===== config.mk =====
export PLATFORM = ihp-sg13g2
export DESIGN_NAME = instr_loader
export DESIGN_NICKNAME = d
export VERILOG_FILES = /design/src/rtl/instr_loader.sv
export SDC_FILE = /design/constraint.sdc
export NUM_CORES = 1
export LEC_CHECK = 0
export BUFFER_PORTS_ARGS = -buffer_cell sg13g2_buf_1
export CORE_AREA = 25 25 132 135
export CTS_BUF_LIST = sg13g2_buf_8
export DETAILED_ROUTE_END_ITERATION = 10
export DIE_AREA = 0 0 157 160
export PLACE_DENSITY = 0.86
export SYNTH_ARGS = -nofsm -noshare
export SYNTH_HDL_FRONTEND = slang
export SYNTH_SLANG_ARGS = --single-unit

===== constraint.sdc =====
create_clock -name clk -period 3.4 [get_ports clk]
set_clock_uncertainty 0.15 [all_clocks]
set_input_delay 0.51 -clock clk [delete_from_list [all_inputs] [get_ports clk]]
set_output_delay 0.51 -clock clk [all_outputs]
set_load 0.05 [all_outputs]

===== src/rtl/instr_loader.sv =====
// Byte-serial program loader: packs 4 little-endian bytes per instruction word and writes them to instruction memory.
// Latency: 5 cycles per word with bytes streaming back-to-back (4 accept cycles + 1 write cycle).
// Backpressure: byte_ready drops in IDLE/WRITE/DONE; optional trailer checksum via LOADER_CHECKSUM_EN.
module instr_loader #(
    parameter int DATA_WIDTH = 32,
    parameter int ADDR_WIDTH = 10
) (
    input  logic                  clk,
    input  logic                  rst,
    input  logic                  start,
    input  logic [ADDR_WIDTH:0]   word_count,
    input  logic [7:0]            byte_in,
    input  logic                  byte_valid,
    output logic                  byte_ready,
    output logic                  mem_we,
    output logic [ADDR_WIDTH-1:0] mem_addr,
    output logic [DATA_WIDTH-1:0] mem_data,
    output logic                  busy,
    output logic                  done,
    output logic                  cpu_hold,
    output logic                  chk_err
);

`ifdef LOADER_CHECKSUM_EN
    typedef enum logic [2:0] {IDLE, COLLECT, WRITE, CHECK, DONE} state_t;
`else
    typedef enum logic [2:0] {IDLE, COLLECT, WRITE, DONE} state_t;
`endif

    localparam logic [ADDR_WIDTH:0]   WC_ONE   = {{ADDR_WIDTH{1'b0}}, 1'b1};
    localparam logic [ADDR_WIDTH-1:0] ADDR_ONE = {{(ADDR_WIDTH-1){1'b0}}, 1'b1};

    state_t                state_q, state_d;
    logic [ADDR_WIDTH:0]   wc_q;
    logic [ADDR_WIDTH:0]   ww_q;
    logic [1:0]            bidx_q;
    logic [DATA_WIDTH-1:0] data_q;
    logic [ADDR_WIDTH-1:0] addr_q;
    logic                  accept;
    logic                  start_ok;
    logic                  last_word;

    assign accept    = byte_valid & byte_ready;
    assign start_ok  = start & ((state_q == IDLE) | (state_q == DONE));
    assign last_word = ((ww_q + WC_ONE) == wc_q);

    always_ff @(posedge clk or posedge rst) begin
        if (rst) begin
            state_q <= IDLE;
        end else begin
            state_q <= state_d;
        end
    end

    always_comb begin
        state_d    = state_q;
        byte_ready = 1'b0;
        mem_we     = 1'b0;
        busy       = 1'b0;
        done       = 1'b0;
        case (state_q)
            IDLE, DONE: begin
                done = (state_q == DONE);
                if (start) begin
                    state_d = (word_count == '0) ? DONE : COLLECT;
                end
            end
            COLLECT: begin
                byte_ready = 1'b1;
                busy       = 1'b1;
                if (accept && (bidx_q == 2'd3)) begin
                    state_d = WRITE;
                end
            end
            WRITE: begin
                mem_we = 1'b1;
                busy   = 1'b1;
                if (last_word) begin
`ifdef LOADER_CHECKSUM_EN
                    state_d = CHECK;
`else
                    state_d = DONE;
`endif
                end else begin
                    state_d = COLLECT;
                end
            end
`ifdef LOADER_CHECKSUM_EN
            CHECK: begin
                byte_ready = 1'b1;
                busy       = 1'b1;
                if (accept) begin
                    state_d = DONE;
                end
            end
`endif
            default: state_d = IDLE;
        endcase
    end

    assign cpu_hold = busy;
    assign mem_addr = addr_q;
    assign mem_data = data_q;

    // Datapath; a reset mid-word simply drops the partial word held in data_q.
    always_ff @(posedge clk or posedge rst) begin
        if (rst) begin
            wc_q   <= '0;
            ww_q   <= '0;
            bidx_q <= '0;
            data_q <= '0;
            addr_q <= '0;
        end else begin
            if (start_ok) begin
                wc_q   <= word_count;
                ww_q   <= '0;
                bidx_q <= '0;
                data_q <= '0;
                addr_q <= '0;
            end
            if ((state_q == COLLECT) && accept) begin
                data_q[{bidx_q, 3'b000} +: 8] <= byte_in;
                bidx_q                        <= bidx_q + 2'd1;
            end
            if (state_q == WRITE) begin
                addr_q <= addr_q + ADDR_ONE;
                ww_q   <= ww_q + WC_ONE;
            end
        end
    end

`ifdef LOADER_CHECKSUM_EN
    logic [7:0] sum_q;
    logic       chk_err_q;

    always_ff @(posedge clk or posedge rst) begin
        if (rst) begin
            sum_q     <= '0;
            chk_err_q <= 1'b0;
        end else begin
            if (start_ok) begin
                sum_q     <= '0;
                chk_err_q <= 1'b0;
            end
            if ((state_q == COLLECT) && accept) begin
                sum_q <= sum_q + byte_in;
            end
            if ((state_q == CHECK) && accept) begin
                chk_err_q <= (byte_in != sum_q);
            end
        end
    end

    assign chk_err = chk_err_q;
`else
    assign chk_err = 1'b0;
`endif

endmodule


==> results of run 1 <==
metrics by stage:
step / std cells / hold WS [ps] / worst slack (ps) / power [uW] / area [sq um]
2_1_floorplan: 352 / 136 / 1340 / 2400 / 6090
3_3_place_gp: 434 / 125 / 1620 / 2600 / 6620
3_5_place_dp: 434 / 132 / 1520 / 2650 / 6620
4_1_cts: 463 / 141 / 1620 / 3250 / 7090
5_1_grt: 463 / 149 / 1480 / 3390 / 7090
6_report: 463 / 138 / 1630 / 3230 / 7090
worst reg2reg max path: stages, from the launching register on:
cell,delay (ps)
dfrbpq_1,230
nand2b_1,210
nand3_1,220
buf_1,220
buf_1,190
buf_1,190
nand3_1,130
o21ai_1,70
sequential cells by signal, indices dropped and copies added, names as in the netlist:
name	cells
wc_q	11
bidx_q	2
ww_q	11
mem_addr	10
mem_data	32
state_q	2
routing by layer:
| layer | routed length [um] | up-vias |
|---|---|---|
| Metal4 | 364 | 0 |
| Metal5 | 0 | - |
| Metal1 | - | 1479 |
| Metal3 | 5090 | 71 |
| Metal2 | 6890 | 1305 |
cell type report:
type | count | area [sq um]
repair buffers | 102 | 742
tie cells | 1 | 7.26
inverters | 18 | 99.8
clock buffers | 17 | 401
flip-flops and latches | 68 | 3330
multi-input cells | 245 | 2440
clock inverters | 12 | 65.3
fillers | 573 | 4190
power groups by stage:
| stage | sequential [uW] | clock, uW | combinational, uW |
|---|---|---|---|
| after floorplan | 1900 | 0 | 494 |
| after global placement | 1670 | 0 | 937 |
| after detailed placement | 1680 | 0 | 968 |
| after CTS | 1670 | 610 | 973 |
| after global routing | 1700 | 646 | 1040 |
| final | 1670 | 604 | 960 |
worst min path at each step:
stage / start / to / cells after the start
after floorplan: ww_q[10] / ww_q[10] / 2
after global placement: mem_data[26] / mem_data[26] / 2
after detailed placement: mem_data[21] / mem_data[21] / 2
after CTS: mem_data[21] / mem_data[21] / 2
after global routing: mem_data[16] / mem_data[16] / 2
final: mem_data[16] / mem_data[16] / 2
layout by cell type (no fill, tap or decap), types with 2 or more instances in the layout:
cell / instances
a21o_1: 6
a21oi_1: 4
a22oi_1: 2
and2_1: 4
and3_1: 4
buf_1: 101
buf_8: 17
dfrbpq_1: 68
inv_1: 29
mux2_1: 16
nand2_1: 46
nand2_2: 2
nand2b_1: 5
nand3_1: 33
nand3b_1: 4
nand4_1: 6
nor2_1: 15
nor2_2: 2
nor2b_1: 5
nor2b_2: 2
nor3_1: 4
nor4_1: 4
o21ai_1: 63
xnor2_1: 8
xor2_1: 2
kinds of logic (layout without fill, tap and decap cells):
| logic type | count (synthesis) | after routing | synth area share |
|---|---|---|---|
| AO/OA/AOI/OAI | 76 | 76 | 0.118 |
| AND/OR/NAND/NOR | 143 | 143 | 0.211 |
| other | 1 | 1 | 0.00119 |
| XOR/XNOR | 10 | 10 | 0.0238 |
| multiplexers | 16 | 16 | 0.0476 |
| flip-flops | 68 | 68 | 0.547 |
| buffers and inverters | 38 | 149 | 0.0515 |
==> results.cfg, run 1 <==
[route]
dr_total_vias = 2855
routedWlPerCell_um = 26.7
vias_per_cell = 6.17
drc_errors = 0
first_iter_violations = 178
antenna_left = 0
wl_mm = 12.3
dr.pass1.iters = 4

[logic_synthesis]
synth.most_common_cell = dfrbpq_1
ys_ff_latch = 68
ys.flop_type = dfrbpq_1
netlist.area_leader.share = 0.547
yosysTopAreaCell = dfrbpq_1
yosys-top-cells-area = dfrbpq_1, o21ai_1, nand2_1, nand3_1, mux2_1
syn_avg_cell_area_sq_um = 17.3
synthCells = 352
syn-cell-area_sq_um = 6090
yosysWarnings = 1
ys_top_cells_by_count = dfrbpq_1, o21ai_1, nand2_1, nand3_1, inv_1
syn_nets = 375
yosysSeqAreaShare = 0.547
synth_cell_types = 37

[die]
ioPinCount = 71
rows = 28
dieHeight_um = 160
initial_core_util = 0.540
die_w_um = 157
n_tap_cell = 0
core_sq_um = 11300
die_area_sq_um = 25100

[clocking]
numClockSinks = 68
cts_tree = built
clockBufferDepth = 2
cts_buffers = 17
cts_setup_buffers = 0
clock_latency_ps = 220
ctsHoldBuffers = 0
cts-resized-gates = 0
root_buffer = buf_8
h-tree-depth = 4
path_clk_slew_ps = 30

[pwr]
internal_power_uw = 2190
comb_power_share = 0.297
p_leak_uw = 0.304
peakVddDrop_v = 0.00321
pwr-share-clk = 0.187
powerDensity_nw_per_um2 = 456
switchingPower_uw = 1050
p_sw_frac = 0.323
p_seq_frac = 0.516

[layout]
drive_gt1_frac = 0.0626
diodes = 0
final_core_util = 0.628
final_nets = 476
syn2layout_area_growth_pct = 16.3

[run]
maxCapViolations = 0

[worst_setup_path]
worstPathRequired_ps = 2740
path_depth = 3
cp-endpoint = mem_we
cp_top_family = buffers and inverters
cp_max_fo = 8
cp-end-kind = output pin
timing.rr.start = state_q[0]
cp.arrival_ps = 1110
cp_cell_sequence = nand2b_1 -> inv_1 -> buf_1
slowest_delay_ps = 260
reg2reg_setup_slack_ps = 1640
r2r_cells = 7
critPathLaunch = state_q[0]
r2r-end = mem_data[28]
crit_buf_inv = 2
cp_slowest_cell = buf_1
start_kind = flip-flop
crit_type = reg -> out

[timing]
final_hold_viol_count = 0
drv_fanout = 1
fmaxAchievable_mhz = 565
setup_violations = 0
setup_tns_ps = 0
tightest_slew_ps = 333
drv_slew = 0
period_share = 0.521
max_slew_margin = 0.867
rsz0062_at_grt = false
finalCriticalPeriod_ps = 1770

[placement]
gp_congestion = 0.544
io_buffers = 69
dp_hpwl_mm = 9.93

[global_routing]
grt_use_metal3 = 0.103
grt_pass1_wl_mm = 19.6
grt_use_metal2 = 0.187
busiest_layer = Metal2
grt_pass1_vias = 2896
overflow = 0
grtUsagemetal4 = 0
grt_max_degree = 17
antenna_found_initial = 0
grt_use_total = 0.0705

[hold_path]
hp-class = reg -> reg

[run_status]
failed_checks = max-fanout violations
status = finished with violations
Note: power is estimated with default switching activity, not from simulation.
==> run 2: changes to the inputs <==
==> constraint.sdc (replaced) <==
create_clock -name clk -period 1.68 [get_ports clk]
set_clock_uncertainty 0.15 [all_clocks]
set_input_delay 0.252 -clock clk [delete_from_list [all_inputs] [get_ports clk]]
set_output_delay 0.252 -clock clk [all_outputs]
set_load 0.05 [all_outputs]
==> run 2 against run 1 <==
Effect of this change:
- clock-buffer cell count unchanged
- the flow still finishes with violations (max-fanout violations)
- worst setup slack worse by 1400 ps
- core utilization increased by 0.55 points
- largest cell class unchanged
- critical path type is now reg -> reg
- final area up 0.87%
==> results.cfg, run 2 (synthesis results as in run 1) <==
[run_status]
status = finished with violations
failed_checks = max-fanout violations

[global_routing]
grt_pass1_vias = 2941
grt_pass1_wl_mm = 19.1
grt_use_total = 0.0680
grt_max_degree = 17
grt_use_metal3 = 0.106
antenna_found_initial = 0
overflow = 0
grt_use_metal2 = 0.171
busiest_layer = Metal2
grtUsagemetal4 = 0

[layout]
seqCellArea_sq_um = 3330
diodes = 0
multiInputGateArea_sq_um = 2440
syn2layout_area_growth_pct = 17.3
drive_gt1_frac = 0.0745
final_common_cell = buf_1
largest_register_ffs = 32
final_nets = 483
final_area_sq_um = 7150
fillers = 564
final_cell_mix = buf_1, dfrbpq_1, o21ai_1

[route]
routedWlPerCell_um = 25.6
drc_errors = 0
vias_per_cell = 5.98
wl_mm = 12.0
first_iter_violations = 151
dr_total_vias = 2809
antenna_left = 0
dr.pass1.iters = 4

[timing]
hold_ws_ps = 62.8
timing.final.ws_setup_ps = 181
drv_slew = 0
fmaxAchievable_mhz = 667
max_slew_margin = 0.865
drv_fanout = 1
setup_violations = 0
setup_tns_ps = 0
final_hold_viol_count = 0
finalCriticalPeriod_ps = 1500
period_share = 0.892
rsz0062_at_grt = false
tightest_slew_ps = 340

[die]
die_area_sq_um = 25100
ioPinCount = 71
die_w_um = 157
initial_core_util = 0.540
n_tap_cell = 0
dieHeight_um = 160
rows = 28
core_sq_um = 11300

[clocking]
cts_buffers = 17
clockBufferDepth = 2
cts_tree = built
clock_latency_ps = 220
h-tree-depth = 4
numClockSinks = 68
root_buffer = buf_8
ctsHoldBuffers = 0
cts-resized-gates = 0
path_clk_slew_ps = 30
cts_setup_buffers = 0

[worst_setup_path]
reg2reg_setup_slack_ps = 180
cp_max_fo = 8
worstPathRequired_ps = 1620
crit_top_cell = buf_1
cp_cell_sequence = nand3_1 -> buf_1 -> nor2_2 -> buf_1 -> a21o_1 -> a221oi_1 -> nand4_1 -> a22oi_1
start_kind = flip-flop
slowest_delay_ps = 230
cp.arrival_ps = 1440
cp-end-kind = flip-flop
crit_type = reg -> reg
cp_slowest_cell = dfrbpq_1

[placement]
io_buffers = 69
gp_congestion = 0.529
place_worst_setup_slack_ps = 202
placed_cell_area_sq_um = 6680
dp_hpwl_mm = 9.50

[pwr]
peakVddDrop_v = 0.00641
pwr-share-clk = 0.186
p_leak_uw = 0.301
switchingPower_uw = 2110
internal_power_uw = 4440
p_seq_frac = 0.514
powerDensity_nw_per_um2 = 916
p_sw_frac = 0.322
comb_power_share = 0.299

[hold_path]
hp-class = in -> reg

[run]
maxCapViolations = 0
## run 2: cell types whose count changed in the layout (fill, tap and decap cells not counted)
cell   previous run  this run
inv_2             1         2
buf_2             1         6
buf_1           101       103
inv_1            29        28
## run 2: cell type report
type / count / area share
tie: 1 / 0.00102
sequential: 68 / 0.466
multi-input combinational: 245 / 0.341
clock inverter: 12 / 0.00914
clock buffer: 17 / 0.0561
inverter: 18 / 0.0142
timing repair buffer: 109 / 0.112
## run 2: through the flow
stage / utilization / power (uW) / instances
final: 0.634 / 6550 / 470
after global routing: 0.634 / 6880 / 470
after CTS: 0.634 / 6600 / 470
after detailed placement: 0.593 / 5370 / 441
after global placement: 0.593 / 5290 / 441
after floorplan: - / 4850 / 352
## run 2: worst paths after layout
| check | startpoint | endpoint | depth (start not counted) |
|---|---|---|---|
| min in group asynchronous | rst | mem_data[9] | 2 |
| max in group asynchronous | rst | mem_addr[3] | 4 |
| hold / removal | byte_in[0] | mem_data[0] | 3 |
| setup / recovery | ww_q[1] | state_q[1] | 8 |
| hold reg to reg | mem_data[29] | mem_data[29] | 2 |
| setup reg to reg | ww_q[1] | state_q[1] | 8 |
## run 2: power by group through the flow
stage	registers, uW	clock network, uW	logic, uW
after global placement	3370	0	1930
after global routing	3430	1310	2140
after detailed placement	3390	0	1980
after floorplan	3850	0	999
after CTS	3370	1240	1990
final	3370	1220	1960
## run 2: worst max-delay path: cells and delay by family, from the launching register on
kind	cells	cell delay (ps)
AOI/OAI and AO/OA	3	390
and+or+nand+nor	3	320
buffers and inverters	2	290
DFF	1	230
## run 2: metal layers
layer	wire length (um)	part of all wire
Metal2	6740	0.56
Metal4	178	0.015
Metal5	0	0
Metal3	5110	0.43
